This run uses the IHP SG13G2 PDK with a modified .lib file. The gates' delay, capacitance and power values were changed, so the results differ from those of the original IHP SG13G2. The other PDK files (.lef, .gds, wire RC) are unchanged.

===== src/rtl/transmit.sv =====
// transmit: UART transmitter (8N1, LSB first) with a one-byte holding register for gapless frames.
// Define TRANSMIT_PARITY_EN to insert an even parity bit (8E1).
module transmit #(
  parameter int BAUD = 9600,
  parameter int FREQ = 12_000_000
) (
  input  logic       clk,
  input  logic       rst,
  input  logic       s_valid,
  output logic       s_ready,
  input  logic [7:0] s_data,
  output logic       tx,
  output logic       busy
);
  localparam int DIV = (FREQ + BAUD / 2) / BAUD;
  localparam int CW = $clog2(DIV);
`ifdef TRANSMIT_PARITY_EN
  typedef enum logic [2:0] {IDLE, START, DATA, PARITY, STOP} state_t;
`else
  typedef enum logic [1:0] {IDLE, START, DATA, STOP} state_t;
`endif
  state_t state, state_n;
  logic [CW-1:0] cnt, cnt_n;
  logic [2:0] idx, idx_n;
  logic [7:0] shift, shift_n, hold;
  logic hold_full, hold_full_n, tick, load, take, tx_n;
`ifdef TRANSMIT_PARITY_EN
  logic par;
`endif
  assign tick = cnt == '0;
  assign take = s_valid && s_ready;
  assign busy = state != IDLE || hold_full;
  always_comb begin
    state_n = state;
    load = 1'b0;
    case (state)
      IDLE: load = hold_full;
      START: state_n = tick ? DATA : START;
`ifdef TRANSMIT_PARITY_EN
      DATA: state_n = tick && idx == 3'd7 ? PARITY : DATA;
      PARITY: state_n = tick ? STOP : PARITY;
`else
      DATA: state_n = tick && idx == 3'd7 ? STOP : DATA;
`endif
      STOP: begin
        load = tick && hold_full;
        state_n = tick ? IDLE : STOP;
      end
      default: state_n = IDLE;
    endcase
    if (load) state_n = START;
    hold_full_n = take || (hold_full && !load);
    shift_n = load ? hold : state == DATA && tick ? shift >> 1 : shift;
    idx_n = load ? 3'd0 : state == DATA && tick ? idx + 3'd1 : idx;
    cnt_n = state_n == IDLE ? '0 : tick ? CW'(DIV - 1) : cnt - CW'(1);
    tx_n = state == START ? 1'b0 : state == DATA ? shift[0] : 1'b1;
`ifdef TRANSMIT_PARITY_EN
    if (state == PARITY) tx_n = par;
`endif
  end
  // tx is driven from the current state, so the line lags the FSM by one cycle
  always_ff @(posedge clk or negedge rst) begin
    if (!rst) begin
      state <= IDLE;
      cnt <= '0;
      idx <= 3'd0;
      shift <= 8'd0;
      hold <= 8'd0;
      hold_full <= 1'b0;
      s_ready <= 1'b1;
      tx <= 1'b1;
    end else begin
      state <= state_n;
      cnt <= cnt_n;
      idx <= idx_n;
      shift <= shift_n;
      hold_full <= hold_full_n;
      s_ready <= !hold_full_n;
      tx <= tx_n;
      if (take) hold <= s_data;
    end
  end
`ifdef TRANSMIT_PARITY_EN
  always_ff @(posedge clk or negedge rst) begin
    if (!rst) par <= 1'b0;
    else if (load) par <= ^hold;
  end
`endif
endmodule


===== config.mk =====
export PLATFORM = ihp-sg13g2
export DESIGN_NAME = transmit
export DESIGN_NICKNAME = d
export VERILOG_FILES = /design/src/rtl/transmit.sv
export SDC_FILE = /design/constraint.sdc
export NUM_CORES = 1
export LEC_CHECK = 0
export BUFFER_PORTS_ARGS = -buffer_cell sg13g2_buf_2
export CAP_MARGIN = 30
export CORE_MARGIN = 17
export CORE_UTILIZATION = 40
export DETAILED_ROUTE_END_ITERATION = 10
export LIB_FILES = /design/modified/sg13g2_stdcell_typ_1p20V_25C.lib
export SETUP_SLACK_MARGIN = 0.15
export SYNTH_ARGS = -nofsm -noshare
export SYNTH_HDL_FRONTEND = slang
export SYNTH_SLANG_ARGS = --single-unit
export TNS_END_PERCENT = 20

===== constraint.sdc =====
create_clock -name clk -period 0.8 [get_ports clk]
set_input_delay 0.08 -clock clk [delete_from_list [all_inputs] [get_ports clk]]
set_output_delay 0.08 -clock clk [all_outputs]
set_load 0.01 [all_outputs]

===== ihp-sg13g2_excerpts/config.mk =====
# From ihp-sg13g2/config.mk (excerpt)
# The design's config.mk overrides what is set with ?=.
export DONT_USE_CELLS += \
sg13g2_lgcp_1 \
sg13g2_sighold \
sg13g2_slgcp_1 \
sg13g2_dfrbp_2
export MIN_ROUTING_LAYER    ?= Metal2
export MAX_ROUTING_LAYER    ?= Metal5

===== ihp-sg13g2_excerpts/tech.lef =====
# From ihp-sg13g2/lef/sg13g2_tech.lef (excerpt)
LAYER Metal1
  TYPE ROUTING ;
  DIRECTION HORIZONTAL ;
  PITCH 0.42 ;
  WIDTH 0.16 ;
END Metal1
LAYER Metal2
  TYPE ROUTING ;
  DIRECTION VERTICAL ;
  PITCH 0.48 ;
  WIDTH 0.20 ;
END Metal2
LAYER Metal3
  TYPE ROUTING ;
  DIRECTION HORIZONTAL ;
  PITCH 0.42 ;
  WIDTH 0.20 ;
END Metal3
LAYER Metal4
  TYPE ROUTING ;
  DIRECTION VERTICAL ;
  PITCH 0.48 ;
  WIDTH 0.20 ;
END Metal4
LAYER Metal5
  TYPE ROUTING ;
  DIRECTION HORIZONTAL ;
  PITCH 0.42 ;
  WIDTH 0.20 ;
END Metal5
# From ihp-sg13g2/lef/sg13g2_stdcell.lef (excerpt)
SITE CoreSite
  CLASS CORE ;
  SIZE 0.48 BY 3.78 ;
END CoreSite

===== ihp-sg13g2_excerpts/setRC.tcl =====
# From ihp-sg13g2/setRC.tcl (excerpt)
# Resistance in kohm and capacitance in pF, per um of wire. Final timing uses extracted values instead.
set_layer_rc -layer Metal2 -resistance 2.53519E-03 -capacitance 1.69121E-04
set_layer_rc -layer Metal3 -resistance 1.54329E-03 -capacitance 1.82832E-04
set_layer_rc -layer Metal4 -resistance 6.31424E-04 -capacitance 1.66454E-04
set_layer_rc -layer Metal5 -resistance 6.84051E-04 -capacitance 8.57431E-05
set_wire_rc -signal -resistance 2.07259E-03 -capacitance 1.73072E-04
set_wire_rc -clock -resistance 2.48603E-03 -capacitance 1.44812E-04

===== ihp-sg13g2_excerpts/modified/cells.lib =====
/* modified .lib: these are not the original PDK's values */
/* Excerpt of the modified library that the flow read. It holds, for a selection of cell families,
   the type with the most instances after synthesis (run 1). It also covers part of the worst setup
   path after layout (run 1). Delay tables are given for some arcs of that path, cut to the rows and
   columns near its slews and loads. Of an arc's conditions, only those that set its delay on the
   path are kept. Further tables are examples, with their first few index points only. Everything
   else is left out. */
/* /design/modified/sg13g2_stdcell_typ_1p20V_25C.lib (modified) */
library (sg13g2_stdcell_typ_1p20V_25C) {
  delay_model : table_lookup;
  capacitive_load_unit (1,pf);
  leakage_power_unit : "1pW";
  time_unit : "1ns";
  voltage_unit : "1V";
  nom_voltage : 1.2;
  power_lut_template (POWER_7x7ds1) {
    variable_1 : input_transition_time;
    variable_2 : total_output_net_capacitance;
  }
  lu_table_template (TIMING_DELAY_7x7ds1) {
    variable_1 : input_net_transition;
    variable_2 : total_output_net_capacitance;
  }
  power_lut_template (passive_POWER_7x1ds1) {
    variable_1 : input_transition_time;
  }
  cell (sg13g2_a22oi_1) {
    area : 10.8486;
    cell_leakage_power : 95.8169;
    pin (Y) {
      direction : "output";
      function : "!((A1*A2)+(B1*B2))";
      max_capacitance : 0.3;
      timing () {
        related_pin : "A1";
        timing_sense : negative_unate;
        timing_type : combinational;
        cell_rise (TIMING_DELAY_7x7ds1) {
          index_1 ("0.0186, 0.0966");
          index_2 ("0.001, 0.0234, 0.039");
          values ( \
            "0.0389342, 0.133596, 0.198534", \
            "0.0590602, 0.157576, 0.222782" \
          );
        }
      }
    }
    pin (A1) {
      direction : "input";
      capacitance : 0.0026691;
      rise_capacitance : 0.00264929;
      fall_capacitance : 0.00268892;
    }
    pin (A2) {
      direction : "input";
      capacitance : 0.00266229;
      rise_capacitance : 0.00270647;
      fall_capacitance : 0.00261812;
    }
    pin (B1) {
      direction : "input";
      capacitance : 0.00261257;
      rise_capacitance : 0.00273054;
      fall_capacitance : 0.0024946;
    }
    pin (B2) {
      direction : "input";
      capacitance : 0.00259324;
      rise_capacitance : 0.00264776;
      fall_capacitance : 0.00253872;
    }
  }
  cell (sg13g2_and2_1) {
    area : 9.072;
    cell_leakage_power : 72.9333;
    pin (X) {
      direction : "output";
      function : "(A*B)";
      max_capacitance : 0.3;
      timing () {
        related_pin : "A";
        timing_sense : positive_unate;
        timing_type : combinational;
        cell_rise (TIMING_DELAY_7x7ds1) {
          index_1 ("0.0186, 0.0966");
          index_2 ("0.001, 0.0234, 0.039");
          values ( \
            "0.0404415, 0.0824, 0.109059", \
            "0.0600772, 0.102629, 0.129242" \
          );
        }
      }
    }
    pin (A) {
      direction : "input";
      capacitance : 0.00249171;
      rise_capacitance : 0.00249348;
      fall_capacitance : 0.00248993;
    }
    pin (B) {
      direction : "input";
      capacitance : 0.0024854;
      rise_capacitance : 0.00253771;
      fall_capacitance : 0.00243309;
    }
  }
  cell (sg13g2_buf_1) {
    area : 7.2576;
    cell_leakage_power : 90.4599;
    pin (X) {
      direction : "output";
      function : "A";
      max_capacitance : 0.3;
    }
    pin (A) {
      direction : "input";
      capacitance : 0.00215022;
      rise_capacitance : 0.00217809;
      fall_capacitance : 0.00212235;
    }
  }
  cell (sg13g2_buf_2) {
    area : 9.072;
    pin (X) {
      direction : "output";
      function : "A";
      max_capacitance : 0.6;
      timing () {
        related_pin : "A";
        timing_sense : positive_unate;
        timing_type : combinational;
        cell_rise (TIMING_DELAY_7x7ds1) {
          index_1 ("0.0186, 0.0966");
          index_2 ("0.001, 0.0468");
          values ( \
            "0.0297162, 0.0668871", \
            "0.0495595, 0.0873032" \
          );
        }
      }
    }
    pin (A) {
      direction : "input";
      capacitance : 0.0024883;
      rise_capacitance : 0.00252985;
      fall_capacitance : 0.00244674;
    }
  }
  cell (sg13g2_buf_4) {
    area : 14.5152;
    pin (X) {
      direction : "output";
      function : "A";
      max_capacitance : 1.2;
      timing () {
        related_pin : "A";
        timing_sense : positive_unate;
        timing_type : combinational;
        cell_rise (TIMING_DELAY_7x7ds1) {
          index_1 ("0.0186, 0.0966, 0.174");
          index_2 ("0.001, 0.0936");
          values ( \
            "0.0375572, 0.0776302", \
            "0.0596579, 0.100358", \
            "0.0752966, 0.117307" \
          );
        }
      }
    }
    pin (A) {
      direction : "input";
      capacitance : 0.00351704;
      rise_capacitance : 0.00366624;
      fall_capacitance : 0.00336785;
    }
  }
  cell (sg13g2_dfrbpq_1) {
    area : 48.9888;
    cell_leakage_power : 321.625;
    pin (Q) {
      direction : "output";
      function : "IQ";
      max_capacitance : 0.3;
    }
    pin (CLK) {
      direction : "input";
      capacitance : 0.00240962;
      rise_capacitance : 0.00258333;
      fall_capacitance : 0.00220696;
      internal_power () {
        rise_power (passive_POWER_7x1ds1) {
          index_1 ("0.0186, 0.0966, 0.174");
          values ( \
            "0.00839557, 0.00810198, 0.00812204" \
          );
        }
      }
    }
    pin (D) {
      direction : "input";
      capacitance : 0.00123507;
      rise_capacitance : 0.00122629;
      fall_capacitance : 0.00124386;
    }
    pin (RESET_B) {
      direction : "input";
      capacitance : 0.00442539;
      rise_capacitance : 0.00443403;
      fall_capacitance : 0.00441819;
    }
    ff (IQ,IQN) {
      clear : "RESET_B'";
      clocked_on : "CLK";
      next_state : "D";
    }
  }
  cell (sg13g2_dfrbpq_2) {
    area : 50.8032;
    pin (Q) {
      direction : "output";
      function : "IQ";
      max_capacitance : 0.6;
      timing () {
        related_pin : "CLK";
        timing_sense : non_unate;
        timing_type : rising_edge;
        cell_fall (TIMING_DELAY_7x7ds1) {
          index_1 ("0.0186, 0.0966, 0.174");
          index_2 ("0.001, 0.0468");
          values ( \
            "0.0867339, 0.119168", \
            "0.106274, 0.13867", \
            "0.119438, 0.151832" \
          );
        }
      }
    }
    pin (CLK) {
      direction : "input";
      capacitance : 0.00241778;
      rise_capacitance : 0.00259179;
      fall_capacitance : 0.00221477;
    }
    pin (D) {
      direction : "input";
      capacitance : 0.00123825;
      rise_capacitance : 0.0012296;
      fall_capacitance : 0.00124692;
    }
    pin (RESET_B) {
      direction : "input";
      capacitance : 0.00446373;
      rise_capacitance : 0.00447274;
      fall_capacitance : 0.00445622;
    }
    ff (IQ,IQN) {
      clear : "RESET_B'";
      clocked_on : "CLK";
      next_state : "D";
    }
  }
  cell (sg13g2_inv_1) {
    area : 5.4432;
    cell_leakage_power : 52.2927;
    pin (Y) {
      direction : "output";
      function : "!(A)";
      max_capacitance : 0.3;
      timing () {
        related_pin : "A";
        timing_sense : negative_unate;
        timing_type : combinational;
        cell_rise (TIMING_DELAY_7x7ds1) {
          index_1 ("0.0186, 0.0966, 0.174");
          index_2 ("0.001, 0.0234");
          values ( \
            "0.0111049, 0.0458443", \
            "0.02151, 0.0687847", \
            "0.026708, 0.0869562" \
          );
        }
      }
    }
    pin (A) {
      direction : "input";
      capacitance : 0.00237998;
      rise_capacitance : 0.00242294;
      fall_capacitance : 0.00233704;
    }
  }
  cell (sg13g2_mux2_1) {
    area : 18.144;
    cell_leakage_power : 150.267;
    pin (X) {
      direction : "output";
      function : "(!S*A0)+(S*A1)";
      max_capacitance : 0.3;
      timing () {
        related_pin : "A1";
        timing_sense : positive_unate;
        timing_type : combinational;
        cell_fall (TIMING_DELAY_7x7ds1) {
          index_1 ("0.0186, 0.0966");
          index_2 ("0.001, 0.0234, 0.039");
          values ( \
            "0.0872942, 0.154591, 0.188357", \
            "0.115808, 0.183993, 0.217934" \
          );
        }
      }
      timing () {
        related_pin : "S";
        timing_sense : negative_unate;
        timing_type : combinational;
        when : "(A0 * !A1)";
        cell_fall (TIMING_DELAY_7x7ds1) {
          index_1 ("0.0186, 0.0966, 0.174");
          index_2 ("0.001, 0.0234");
          values ( \
            "0.124746, 0.184216", \
            "0.154793, 0.214197", \
            "0.173939, 0.233238" \
          );
        }
      }
      internal_power () {
        related_pin : "S";
        rise_power (POWER_7x7ds1) {
          index_1 ("0.0186, 0.0966, 0.174");
          index_2 ("0.001, 0.0234, 0.039");
          values ( \
            "0.0121629, 0.0126729, 0.0127097", \
            "0.0120405, 0.0125246, 0.0126029", \
            "0.0119987, 0.0123879, 0.0124705" \
          );
        }
      }
    }
    pin (A0) {
      direction : "input";
      capacitance : 0.00269713;
      rise_capacitance : 0.00273832;
      fall_capacitance : 0.00265594;
    }
    pin (A1) {
      direction : "input";
      capacitance : 0.00279807;
      rise_capacitance : 0.00283909;
      fall_capacitance : 0.00275705;
    }
    pin (S) {
      direction : "input";
      capacitance : 0.0048988;
      rise_capacitance : 0.00494369;
      fall_capacitance : 0.00485391;
    }
  }
  cell (sg13g2_nand2_1) {
    area : 7.2576;
    cell_leakage_power : 57.6844;
    pin (Y) {
      direction : "output";
      function : "!(A*B)";
      max_capacitance : 0.3;
    }
    pin (A) {
      direction : "input";
      capacitance : 0.00300137;
      rise_capacitance : 0.00304475;
      fall_capacitance : 0.00295799;
    }
    pin (B) {
      direction : "input";
      capacitance : 0.00309724;
      rise_capacitance : 0.00321987;
      fall_capacitance : 0.00297461;
    }
  }
  cell (sg13g2_nand3_1) {
    area : 9.072;
    pin (Y) {
      direction : "output";
      function : "!(A*B*C)";
      max_capacitance : 0.3;
      timing () {
        related_pin : "B";
        timing_sense : negative_unate;
        timing_type : combinational;
        cell_fall (TIMING_DELAY_7x7ds1) {
          index_1 ("0.0186, 0.0966, 0.174");
          index_2 ("0.001, 0.0234");
          values ( \
            "0.0421187, 0.149028", \
            "0.0626477, 0.176221", \
            "0.0761852, 0.201143" \
          );
        }
      }
    }
    pin (A) {
      direction : "input";
      capacitance : 0.00299496;
      rise_capacitance : 0.00303237;
      fall_capacitance : 0.00295755;
    }
    pin (B) {
      direction : "input";
      capacitance : 0.00312987;
      rise_capacitance : 0.00323951;
      fall_capacitance : 0.00302023;
    }
    pin (C) {
      direction : "input";
      capacitance : 0.00309834;
      rise_capacitance : 0.00322426;
      fall_capacitance : 0.00297241;
    }
  }
  cell (sg13g2_nor2_1) {
    area : 7.2576;
    cell_leakage_power : 65.5096;
    pin (Y) {
      direction : "output";
      function : "!(A+B)";
      max_capacitance : 0.3;
      timing () {
        related_pin : "B";
        timing_sense : negative_unate;
        timing_type : combinational;
        cell_rise (TIMING_DELAY_7x7ds1) {
          index_1 ("0.0186, 0.0966, 0.174");
          index_2 ("0.001, 0.0234, 0.039");
          values ( \
            "0.0258739, 0.122555, 0.188323", \
            "0.0425724, 0.148327, 0.214168", \
            "0.0515922, 0.172608, 0.239388" \
          );
        }
      }
      internal_power () {
        related_pin : "B";
        rise_power (POWER_7x7ds1) {
          index_1 ("0.0186, 0.0966");
          index_2 ("0.001, 0.0234");
          values ( \
            "0.00281261, 0.00333868", \
            "0.00270757, 0.00301975" \
          );
        }
      }
    }
    pin (A) {
      direction : "input";
      capacitance : 0.00252376;
      rise_capacitance : 0.00250011;
      fall_capacitance : 0.00254742;
    }
    pin (B) {
      direction : "input";
      capacitance : 0.00242282;
      rise_capacitance : 0.002484;
      fall_capacitance : 0.00236163;
    }
  }
  cell (sg13g2_o21ai_1) {
    area : 9.072;
    cell_leakage_power : 97.5128;
    pin (Y) {
      direction : "output";
      function : "!((A1+A2)*B1)";
      max_capacitance : 0.3;
      timing () {
        related_pin : "A1";
        timing_sense : negative_unate;
        timing_type : combinational;
        cell_rise (TIMING_DELAY_7x7ds1) {
          index_1 ("0.0186, 0.0966");
          index_2 ("0.001, 0.0234, 0.039");
          values ( \
            "0.0554784, 0.18561, 0.274717", \
            "0.0791391, 0.212507, 0.301848" \
          );
        }
      }
    }
    pin (A1) {
      direction : "input";
      capacitance : 0.00333783;
      rise_capacitance : 0.00342954;
      fall_capacitance : 0.00324613;
    }
    pin (A2) {
      direction : "input";
      capacitance : 0.00330719;
      rise_capacitance : 0.00349226;
      fall_capacitance : 0.00312212;
    }
    pin (B1) {
      direction : "input";
      capacitance : 0.00317753;
      rise_capacitance : 0.00326662;
      fall_capacitance : 0.00308844;
    }
  }
  cell (sg13g2_xnor2_1) {
    area : 14.5152;
    cell_leakage_power : 155.814;
    pin (Y) {
      direction : "output";
      function : "!(A^B)";
      max_capacitance : 0.3;
      timing () {
        related_pin : "A";
        timing_sense : non_unate;
        timing_type : combinational;
        cell_rise (TIMING_DELAY_7x7ds1) {
          index_1 ("0.0186, 0.0966");
          index_2 ("0.001, 0.0234, 0.039");
          values ( \
            "0.0364454, 0.124898, 0.185152", \
            "0.0548983, 0.146451, 0.206949" \
          );
        }
      }
    }
    pin (A) {
      direction : "input";
      capacitance : 0.00556557;
      rise_capacitance : 0.00559843;
      fall_capacitance : 0.00553271;
    }
    pin (B) {
      direction : "input";
      capacitance : 0.00503743;
      rise_capacitance : 0.00505851;
      fall_capacitance : 0.00501634;
    }
  }
}

(results with the modified .lib)
# Cells and area after synthesis (run 1), for the excerpt's cell types
[synth_cells_by_type] cell_type="dfrbpq_1" n=35 area_um2=1714.6
[synth_cells_by_type] cell_type="mux2_1" n=20 area_um2=362.9
[synth_cells_by_type] cell_type="nor2_1" n=15 area_um2=108.9
[synth_cells_by_type] cell_type="o21ai_1" n=11 area_um2=99.8
[synth_cells_by_type] cell_type="nand2_1" n=7 area_um2=50.8
[synth_cells_by_type] cell_type="inv_1" n=6 area_um2=32.7
[synth_cells_by_type] cell_type="xnor2_1" n=5 area_um2=72.6
[synth_cells_by_type] cell_type="and2_1" n=5 area_um2=45.4
[synth_cells_by_type] cell_type="a22oi_1" n=3 area_um2=32.5
[synth_cells_by_type] cell_type="buf_1" n=2 area_um2=14.5
[synth_cells_by_type] cell_type="buf_2" n=1 area_um2=9.1
[synth_cells_by_type] cell_type="nand3_1" n=1 area_um2=9.1
[synth_cells_by_type] cell_type="other types (10)" n=30 area_um2=310.3
[synth_cells_by_type] cell_type="all cells" n=141 area_um2=2863.0

# Worst setup path after layout (run 1), arc by arc
# Loads are pin plus wire capacitance. Wire resistance can move a delay away from a plain table lookup.
[layout_path_start] kind="reg-to-reg" launch_clk_at_ns=0.1057
[layout_path_arcs] cell_type="dfrbpq_2" arc="CLK -> Q" edges="rise -> fall" input_wire_delay_ns=0.0000 input_slew_ns=0.0201 fanout=2 output_load_pF=0.0113 cell_delay_ns=0.0944
[layout_path_arcs] cell_type="nor4_2" arc="A -> Y" edges="fall -> rise" input_wire_delay_ns=0.0002 input_slew_ns=0.0160 fanout=1 output_load_pF=0.0055 cell_delay_ns=0.1002
[layout_path_arcs] cell_type="buf_2" arc="A -> X" edges="rise -> rise" input_wire_delay_ns=0.0000 input_slew_ns=0.0789 fanout=2 output_load_pF=0.0138 cell_delay_ns=0.0555
[layout_path_arcs] cell_type="nand3_1" arc="B -> Y" edges="rise -> fall" input_wire_delay_ns=0.0002 input_slew_ns=0.0215 fanout=2 output_load_pF=0.0096 cell_delay_ns=0.0838
[layout_path_arcs] cell_type="nor2_1" arc="B -> Y" edges="fall -> rise" input_wire_delay_ns=0.0001 input_slew_ns=0.0858 fanout=1 output_load_pF=0.0065 cell_delay_ns=0.0658
[layout_path_arcs] cell_type="buf_4" arc="A -> X" edges="rise -> rise" input_wire_delay_ns=0.0001 input_slew_ns=0.0582 fanout=7 output_load_pF=0.0378 cell_delay_ns=0.0644
[layout_path_arcs] cell_type="mux2_1" arc="S -> X" edges="rise -> fall" input_wire_delay_ns=0.0008 input_slew_ns=0.0284 fanout=1 output_load_pF=0.0044 cell_delay_ns=0.1376
[layout_path_arcs] cell_type="mux2_1" arc="A1 -> X" edges="fall -> fall" input_wire_delay_ns=0.0000 input_slew_ns=0.0344 fanout=1 output_load_pF=0.0028 cell_delay_ns=0.0986
[layout_capture] t_arrival_ns=0.8077 t_required_ns=0.8433 setup_slack_ns=0.0356

(results with the modified .lib)
==> results of run 1 <==
synth_stat cells:
| cell type | count |
|---|---|
| a22oi_1 | 3 |
| nand2b_1 | 6 |
| xor2_1 | 2 |
| nand2_1 | 7 |
| dfrbpq_1 | 35 |
| a21o_1 | 1 |
| inv_1 | 6 |
| xnor2_1 | 5 |
| and2_1 | 5 |
| mux2_1 | 20 |
| nor2b_1 | 6 |
| nand4_1 | 3 |
| a21oi_1 | 3 |
| nor2_1 | 15 |
| nor3_1 | 5 |
| nand3_1 | 1 |
| o21ai_1 | 11 |
| nor4_1 | 1 |
| buf_1 | 2 |
| buf_2 | 1 |
| nor4_2 | 1 |
| nand2_2 | 2 |
per-stage QoR:
step | instances | hold slack (ns)
floorplan | 141 | 0.130
global placement | 169 | 0.157
detailed placement | 169 | 0.160
CTS | 197 | 0.0603
global route | 200 | 0.0558
finish | 200 | 0.0678
repair_timing:
| item | 4_1_cts | 5_1_grt |
|---|---|---|
| setup buffers | 12 | 3 |
| setup endpoints to repair | 20 | 26 |
| gates resized for setup | 6 | 11 |
| pin swaps | 4 | 5 |
state kept, by name, summed over array words and instances (netlist names):
signal and count:
tx 1, idx 3, cnt 11, hold_full 1
hold 8, shift 8, s_ready 1, state 2
metal layers:
layer	vias up	track usage (%)	share of wire, %
Metal3	10	7.58	45
Metal1	621	-	-
Metal2	516	10.8	54
Metal4	0	0.169	1.1
Metal5	-	0	0
power groups by stage:
stage | logic, mW | clock network [mW] | registers (mW)
after floorplan | 0.942 | 0 | 2.79
after global placement | 1.16 | 0 | 2.86
after detailed placement | 1.19 | 0 | 2.90
after CTS | 1.37 | 1.08 | 2.89
after global routing | 1.55 | 1.15 | 2.96
final | 1.41 | 1.05 | 2.88
worst paths after layout:
path                                        end  slack, ns  depth (start not counted)
max in group asynchronous          tx$_DFF_PN1_       0.50                          3
max                        shift[6]$_DFFE_PN0P_       0.04                          7
min                         hold[0]$_DFFE_PN0P_       0.07                          1
min reg2reg                        tx$_DFF_PN1_       0.16                          1
min in group clk            hold[3]$_DFFE_PN0P_       0.10                          2
max reg2reg                shift[6]$_DFFE_PN0P_       0.04                          7
cell type report:
cell class / count / area (um^2)
inverter: 6 / 32.7
fill: 367 / 3160
sequential: 35 / 1720
clock buffer: 16 / 191
timing repair buffer: 46 / 423
multi-input combinational: 97 / 1140
cells by family (layout without fill, tap and decap cells):
group                  Yosys count  count (layout)  synth area share, %
AND/OR/NAND/NOR                 52              52                 15.9
flip-flops                      35              35                 59.9
multiplexers                    20              20                 12.7
AO/OA/AOI/OAI                   18              18                 6.02
buffers and inverters            9              68                 1.96
XOR/XNOR                         7               7                 3.55
critical path, delay by kind of cell, from the launching register on:
family                 cells  cell delay [ns]
AND/OR/NAND/NOR            3             0.25
multiplexers               2             0.24
buffers and inverters      2             0.12
flip-flops                 1             0.09
==> metrics.md, run 1 <==
| Metric | Value |
|---|---|
| Commonest non-fill, non-tap cell in the layout | dfrbpq_1 |
| Core area | roughly 0.0067 mm^2 |
| Area contributors post-synth | dfrbpq_1, mux2_1, nor2_1 |
| Initial antenna violation count | 0 |
| CP Max Fanout | 7 |
| Final Net Count | a little over 200 |
| Fmax | 1310 MHz |
| Setup ws final | between 0.03 and 0.04 ns |
| Post-synthesis register bit count | 35 |
| Source of the worst register-to-register timing path | cnt[3]$_DFF_PN0_ |
| Sequential cell fraction of total power | 53.9% |
| Clk pwr share | between 10% and 20% |
| Residual DRC | 0 |
| GRT overflow | 0 |
| Crit path DAT | approximately 0.81 ns |
| Via density | ~5.7 |
| Combinational share of power | a little over a quarter |
| Launch point of the critical path | cnt[3]$_DFF_PN0_ |
| Final Skew | 0.00165 ns |
| Status | finished clean |
| Clock slew at reported path FFs | 0.02 ns |
| Post-synth net total | 152 |
| Metal2 WL | 2.32 mm |
| Die width | 119 um |
| Critical Path Sink Type | flop |
| Vias in the first global route | 1183 |
| Tap cells | 0 |
| I/O Pins | 14 |
| H-tree depth | 3 |
| Layout Utilization | between 50% and 60% |
| RD Place Congestion | between 0.4 and 0.5 |
| Part of the cycle the worst path needs | about 96% |
| Setup_tns | 0 ns |
| Post-DRT Antenna Nets | 0 |
| First-pass GRT wire length | 6.87 mm |
| First-pass detailed-route iteration total | 4 |
| Netlist area before placement | about 0.0029 mm^2 |
| Sw Share | approximately 22% |
| WL final | roughly 4.3 mm |
| Sequential share of the synthesized area | between 50% and 60% |
| Site row count | 21 |
| Max incr delay on CP | between 0.1 and 0.15 ns |
| RSZ-0062 raised after global routing | true |
| CTS Hold Bufs | 0 |
| Initial Util | 42.9% |
| Avg Inst Size Synth | approximately 20 um^2 |
| Netlist cell types | 22 |
| Rel. slew slack | approximately 95% |
| Die Y-Extent | between 100 and 150 um |
| Leakage | around 110 nW |
| Worst endpoint required time | between 0.8 and 0.9 ns |
| Port buffer count | 13 |
| CP Launch Type | flop |
| CTS tree | built |
| Tot GR Track Use | around 4.5% |
| Metal4 wire len | approximately 49 um |
| Most used cell, CP | mux2_1 |
| Clock Tree Buf Depth | 2 |
| WL per Instance | ~22 um |
| Worst-margin pin slew | 0.120 ns |
| Power density of the placed cells | around 1500 mW/mm^2 |
| Dpl ws | -0.00232 ns |
| CTS root buf | buf_4 |
| Area share of the largest cell type after synthesis | about three fifths |
| Sink Count | 35 |
| Final hold violations | 0 |
| Die area | approximately 0.014 mm^2 |
| Worst min path class | input pin to asynchronous set/reset pin |
| Slew Viols, Final | 0 |
| Peak supply drop | between 9 and 10 mV |
| Num CTS Buffers | 9 |
| P_int | around 4.1 mW |
| Largest net degree at the start of global routing | 9 |
| Max-fanout violation count | 0 |
| # setup viols final | 0 |
| # Max-Cap Violations | 0 |
| Via Count | between 1k and 1.5k |
| Largest area contributor in the netlist | dfrbpq_1 |
| Worst path cell trace | nor4_2, buf_2, nand3_1, nor2_1, buf_4, mux2_1, mux2_1 |
| Fin crit period | between 0.7 and 0.8 ns |
| Metal3 routed wirelength | 1.95 mm |
| Critical-path top delay cell | mux2_1 |
| WS Path Type | flop to flop |
| Tot Pwr | 5.35 mW |
| Synth Instances | about 140 |
| Share of cells above drive strength 1 | between 20% and 30% |
| Antenna Cells | 0 |
| Finished Cell Area | 0.00351 mm^2 |
| Layout area overhead | 22.6% |
| Clock latency on the worst-skew pair | 0.11 ns |
| Sw power | ~1.2 mW |
| DR iter-0 viols | 32 |
| Area post-placement | a little over 0.003 mm^2 |
| HPWL after DPL | 2.95 mm |
| Ys Warns | 1 |
| Most frequent cells in the layout | dfrbpq_1, buf_1, buf_2, mux2_1, nor2_1 |
No activity file was read; power rests on OpenSTA's default activity.
==> run 2, diff against run 1 <==
Settings changed: BUFFER_PORTS_ARGS -buffer_cell sg13g2_buf_2 to unset, CORE_UTILIZATION 40 to 25, DONT_BUFFER_PORTS set to 1, REMOVE_ABC_BUFFERS set to 1.
(results with the modified .lib)
==> metrics.md, run 2 (synthesis gave the netlist of run 1 again) <==
| Metric | Value |
|---|---|
| Layout area overhead | 12.0% |
| Die area | 0.0199 mm^2 (+41%) |
| Via density | 5.86 (+2.2%) |
| Share of cells above drive strength 1 | 15.1% (-9.4 points) |
| Tot GR Track Use | 3.02% (-1.5 points) |
| Slew Viols, Final | 0 (unchanged) |
| Power density of the placed cells | 1630 mW/mm^2 (+7.1%) |
| I/O Pins | 14 (unchanged) |
| Status | finished clean |
| First-pass GRT wire length | 6.39 mm (-7.0%) |
| Critical Path Sink Type | flop |
| Num CTS Buffers | 9 (unchanged) |
| Residual DRC | 0 (unchanged) |
| Initial Util | 26.3% (-17 points) |
| # setup viols final | 0 (unchanged) |
| Max reg flops | 11 (unchanged) |
| Die Y-Extent | 141 um (+19%) |
| Layout fillers | 717 (+95%) |
| Worst min path class | input pin to asynchronous set/reset pin |
| Final hold violations | 0 (unchanged) |
| Final Skew | 0.00284 ns (+0.00119 ns) |
| Port buffer count | 0 (-13) |
| Combinational share of power | 25.1% (-1.3 points) |
| Final hold slack | 0.0247 ns (-0.0431 ns) |
| CTS root buf | buf_4 |
| Leakage | 246 nW (+110%) |
| # Max-Cap Violations | 0 (unchanged) |
| Clock latency on the worst-skew pair | 0.11 ns (about the same) |
| CTS tree | built |
| Worst endpoint required time | 0.84 ns (about the same) |
| Tap cells | 0 (unchanged) |
| Sink Count | 35 (unchanged) |
| WL per Instance | 22.8 um (+5.5%) |
| Largest net degree at the start of global routing | 36 (+27) |
| Fmax | 1440 MHz (+10%) |
| Setup_tns | 0 ns (unchanged) |
| P_int | 4.07 mW (-1.8%) |
| CP Max Fanout | 7 (unchanged) |
| Rel. slew slack | 95.5% (+0.30 points) |
| Max-fanout violation count | 0 (unchanged) |
| Clock Tree Buf Depth | 2 (unchanged) |
| Fin crit period | 0.694 ns (-0.0702 ns) |
| Placed Cells | 152 (-10%) |
| H-tree depth | 3 (unchanged) |
| Final Net Count | 180 (-13%) |
| CTS Hold Bufs | 0 (unchanged) |
| Vias in the first global route | 1105 (-6.6%) |
| Antenna Cells | 0 (unchanged) |
| Die width | 141 um (+19%) |
| Crit path DAT | 0.74 ns (-0.07 ns) |
| Initial antenna violation count | 0 (unchanged) |
| Post-DRT Antenna Nets | 0 (unchanged) |
| Peak supply drop | 10.5 mV (+14%) |
| Sequential cell fraction of total power | 55.4% (+1.5 points) |
| Tot Pwr | 5.24 mW (-2.1%) |
| WL final | 3.92 mm (-9.2%) |
| Largest Register | cnt |
| Non-filler cells, final | 172 (-14%) |
| Core area | 0.0109 mm^2 (+63%) |
| Part of the cycle the worst path needs | 86.8% (-8.8 points) |
| Commonest non-fill, non-tap cell in the layout | dfrbpq_1 |
| Sw power | 1.16 mW (-3.3%) |
| DR iter-0 viols | 54 (+69%) |
| RSZ-0062 raised after global routing | true |
| Site row count | 27 (+29%) |
| Clock slew at reported path FFs | 0.02 ns (about the same) |
| Largest regs | cnt (11), hold (8), shift (8) |
| Worst-margin pin slew | 0.112 ns (-0.00747 ns) |
| Sw Share | 22.2% (-0.28 points) |
| GRT overflow | 0 (unchanged) |
| CP Launch Type | flop |
| WS Path Type | flop to flop |
| HPWL after DPL | 2.74 mm (-7.3%) |
| First-pass detailed-route iteration total | 4 (unchanged) |
| RD Place Congestion | 0.487 (-0.77%) |
| Clk pwr share | 19.5% (-0.2 points) |
| Most frequent cells in the layout | dfrbpq_1, mux2_1, buf_1, nor2_1, o21ai_1 |
| Via Count | 1008 (-12%) |
## run 2: final cells by class
type | count | area [um^2] | share of cell area, %
Sequential cell | 35 | 1720 | 53.6
Clock buffer | 14 | 176 | 5.49
Timing Repair Buffer | 20 | 172 | 5.38
Inverter | 6 | 32.7 | 1.02
Multi-Input combinational cell | 97 | 1110 | 34.5
## run 2: path summary, 6_finish.rpt
kind / start / endpoint / slack, ns / cells past startpoint
max in group asynchronous: rst / cnt[2]$_DFF_PN0_ / 0.75 / 0
max reg2reg: cnt[3]$_DFF_PN0_ / shift[6]$_DFFE_PN0P_ / 0.11 / 6
min in group clk: s_data[0] / hold[0]$_DFFE_PN0P_ / 0.07 / 1
min reg2reg: cnt[5]$_DFF_PN0_ / cnt[5]$_DFF_PN0_ / 0.17 / 2
min: rst / s_ready$_DFF_PN1_ / 0.02 / 0
max: cnt[3]$_DFF_PN0_ / shift[6]$_DFFE_PN0P_ / 0.11 / 6
## run 2: power groups by stage
stage | clock network, mW | registers, mW | logic (mW)
detailed placement | 0 | 2.90 | 1.22
floorplan | 0 | 2.80 | 0.921
CTS | 1.05 | 2.90 | 1.30
global route | 1.13 | 2.98 | 1.47
finish | 1.02 | 2.90 | 1.31
global placement | 0 | 2.88 | 1.20
## run 2: per-layer routing
layer / track usage (%) / up-vias / wire length (um)
Metal1: - / 572 / -
Metal4: 0 / 0 / 78
Metal3: 5.28 / 12 / 1870
Metal5: 0 / - / 0
Metal2: 6.98 / 424 / 1970
## run 2: repair_timing
action / 4_1_cts / 5_1_grt
endpoints found under the setup margin: 20 / 21
gates cloned: 0 / 0
setup buffers: 5 / 1
pin swaps: 4 / 4
resized for setup: 5 / 4
## run 2: worst max-delay path: stages, from the launching register on
cell      delay (ns)
dfrbpq_2        0.09
nor4_2          0.10
nand3_1         0.09
nor2_2          0.06
buf_8           0.04
mux2_1          0.14
mux2_1          0.10
## run 2: through the flow
step | setup WS [ns] | util (%) | area (um^2)
2_1_floorplan | -0.175 | - | 2840
3_3_place_gp | 0.0244 | 27.1 | 2940
3_5_place_dp | 0.0354 | 27.1 | 2940
4_1_cts | 0.0813 | 29.2 | 3180
5_1_grt | 0.0443 | 29.5 | 3210
6_report | 0.106 | 29.5 | 3210
==> run 3, diff against run 2 <==
Settings changed: RECOVER_POWER set to 100.
(results with the modified .lib)
==> metrics.md, run 3 (synthesis gave the netlist of run 1 again) <==
| Metric | Value |
|---|---|
| Num CTS Buffers | 9 (unchanged) |
| Metal4 wire len | 77 um (-1.3%) |
| Final Net Count | 180 (unchanged) |
| Commonest non-fill, non-tap cell in the layout | dfrbpq_1 |
| Sw power | 1.16 mW (about the same) |
| GRT overflow | 0 (unchanged) |
| Share of cells above drive strength 1 | 13.4% (-1.7 points) |
| Site row count | 27 (unchanged) |
| H-tree depth | 3 (unchanged) |
| Metal2 WL | 1.98 mm (+0.61%) |
| DR iter-0 viols | 48 (-11%) |
| Fmax | 1420 MHz (-1.4%) |
| Rel. slew slack | 95.5% (about the same) |
| Die area | 0.0199 mm^2 (unchanged) |
| Worst path cell trace | nor4_2, buf_1, nand2_2, o21ai_1, buf_1, nand2_2, buf_4, mux2_1 |
| Largest regs | cnt (11), hold (8), shift (8) |
| Largest net degree at the start of global routing | 36 (unchanged) |
| Setup_tns | 0 ns (unchanged) |
| Part of the cycle the worst path needs | 88.0% (+1.2 points) |
| Worst min path class | input pin to asynchronous set/reset pin |
| CP bufs+invs | 3 (+2) |
| Final hold violations | 0 (unchanged) |
| Tap cells | 0 (unchanged) |
| Critical Path Sink Type | flop |
| Antenna Cells | 0 (unchanged) |
| CP Max Fanout | 7 (unchanged) |
| CP Launch Type | flop |
| Via density | 5.87 (+0.20%) |
| RD Place Congestion | 0.487 (unchanged) |
| Status | finished clean |
| Final Skew | 0.00243 ns (-0.000413 ns) |
| Initial antenna violation count | 0 (unchanged) |
| Layout area overhead | 11.8% |
| Area post-placement | 0.00294 mm^2 (unchanged) |
| P_int | 4.06 mW (-0.34%) |
| Port buffer count | 0 (unchanged) |
| Tot GR Track Use | 3.02% (unchanged) |
| Peak supply drop | 10.6 mV (+0.18%) |
| Worst endpoint required time | 0.85 ns (about the same) |
| Finished Cell Area | 0.00320 mm^2 (-0.17%) |
| Most frequent cells in the layout | dfrbpq_1, mux2_1, buf_1, nor2_1, o21ai_1 |
| Critical-path top delay cell | mux2_1 |
| CTS root buf | buf_4 |
| WL final | 3.94 mm (+0.49%) |
| Residual DRC | 0 (unchanged) |
| First-pass detailed-route iteration total | 4 (unchanged) |
| Clock slew at reported path FFs | 0.02 ns (about the same) |
| Metal3 routed wirelength | 1.88 mm (+0.43%) |
| Worst-margin pin slew | 0.112 ns (+0.00000572 ns) |
| Die width | 141 um (unchanged) |
| RSZ-0062 raised after global routing | true |
| Core area | 0.0109 mm^2 (unchanged) |
| Sink Count | 35 (unchanged) |
| Crit path DAT | 0.75 ns (about the same) |
| Largest Register | cnt |
| CP delay by family, top | buffers and inverters |
| Max reg flops | 11 (unchanged) |
| Vias in the first global route | 1105 (unchanged) |
| Die Y-Extent | 141 um (unchanged) |
| WL per Instance | 22.9 um (+0.49%) |
| Max incr delay on CP | 0.11 ns (-0.03 ns) |
| Clk pwr share | 19.5% (about the same) |
| Clock Tree Buf Depth | 2 (unchanged) |
| Slew Viols, Final | 0 (unchanged) |
| Post-DRT Antenna Nets | 0 (unchanged) |
| Placed Cells | 152 (unchanged) |
| Sequential cell fraction of total power | 55.5% (about the same) |
| Initial Util | 26.3% (unchanged) |
| Max-fanout violation count | 0 (unchanged) |
| WS Path Type | flop to flop |
| # setup viols final | 0 (unchanged) |
| I/O Pins | 14 (unchanged) |
| Power density of the placed cells | 1630 mW/mm^2 (-0.10%) |
| Sw Share | 22.2% (+0.055 points) |
| Fin crit period | 0.704 ns (+0.00969 ns) |
| First-pass GRT wire length | 6.39 mm (unchanged) |
| Via Count | 1010 (+0.20%) |
| HPWL after DPL | 2.74 mm (unchanged) |
| Leakage | 246 nW (about the same) |
| CTS Hold Bufs | 0 (unchanged) |
| Non-filler cells, final | 172 (unchanged) |
| CTS tree | built |
| Clock latency on the worst-skew pair | 0.11 ns (about the same) |
| # Max-Cap Violations | 0 (unchanged) |
| Combinational share of power | 25.0% (about the same) |
## run 3: cell types whose count changed in the layout (fill, tap and decap cells not counted)
cell | before | now
buf_1 | 16 | 18
buf_2 | 7 | 5
dfrbpq_1 | 33 | 34
dfrbpq_2 | 2 | 1
## run 3: repair_timing
| action | CTS | global route |
|---|---|---|
| gates resized for setup | 5 | 4 |
| pin swaps | 4 | 4 |
| setup buffers | 5 | 1 |
| endpoints found under the setup margin | 20 | 21 |
## run 3: per-stage QoR
step | total power, mW | hold slack (ns) | worst slack [ns] | utilization, %
5_1_grt | 5.57 | 0.0172 | 0.0299 | 29.4
3_5_place_dp | 4.12 | 0.145 | 0.0354 | 27.1
4_1_cts | 5.26 | 0.0302 | 0.0813 | 29.2
6_report | 5.22 | 0.0248 | 0.0961 | 29.4
3_3_place_gp | 4.08 | 0.143 | 0.0244 | 27.1
2_1_floorplan | 3.72 | 0.130 | -0.175 | -
## run 3: path summary, 6_finish.rpt
kind | from | to | depth (start not counted) | slack (ns)
worst max-delay path | cnt[3]$_DFF_PN0_ | shift[6]$_DFFE_PN0P_ | 8 | 0.1
worst min-delay path | rst | s_ready$_DFF_PN1_ | 0 | 0.02
worst max register to register | cnt[3]$_DFF_PN0_ | shift[6]$_DFFE_PN0P_ | 8 | 0.1
worst min register to register | cnt[5]$_DFF_PN0_ | cnt[5]$_DFF_PN0_ | 2 | 0.17
max in group asynchronous | rst | cnt[2]$_DFF_PN0_ | 0 | 0.75
min in group clk | s_data[2] | hold[2]$_DFFE_PN0P_ | 1 | 0.07
## run 3: cell type report
cell class	instances	area (um^2)
Sequential cell	35	1720
Multi-Input combinational cell	97	1110
Inverter	6	32.7
Fill cell	719	7670
Timing Repair Buffer	20	169
Clock buffer	14	176
## run 3: power groups by stage
| stage | clock [mW] | combinational [mW] | sequential [mW] |
|---|---|---|---|
| after floorplan | 0 | 0.921 | 2.80 |
| after global placement | 0 | 1.20 | 2.88 |
| after detailed placement | 0 | 1.22 | 2.90 |
| after CTS | 1.05 | 1.30 | 2.90 |
| after global routing | 1.13 | 1.46 | 2.98 |
| final | 1.02 | 1.30 | 2.90 |
## run 3: routing by layer
layer | up-vias | GRT usage (%) | part of all wire [%]
Metal1 | 571 | - | -
Metal2 | 427 | 6.98 | 50
Metal3 | 12 | 5.28 | 48
Metal4 | 0 | 0 | 2.0
Metal5 | - | 0 | 0
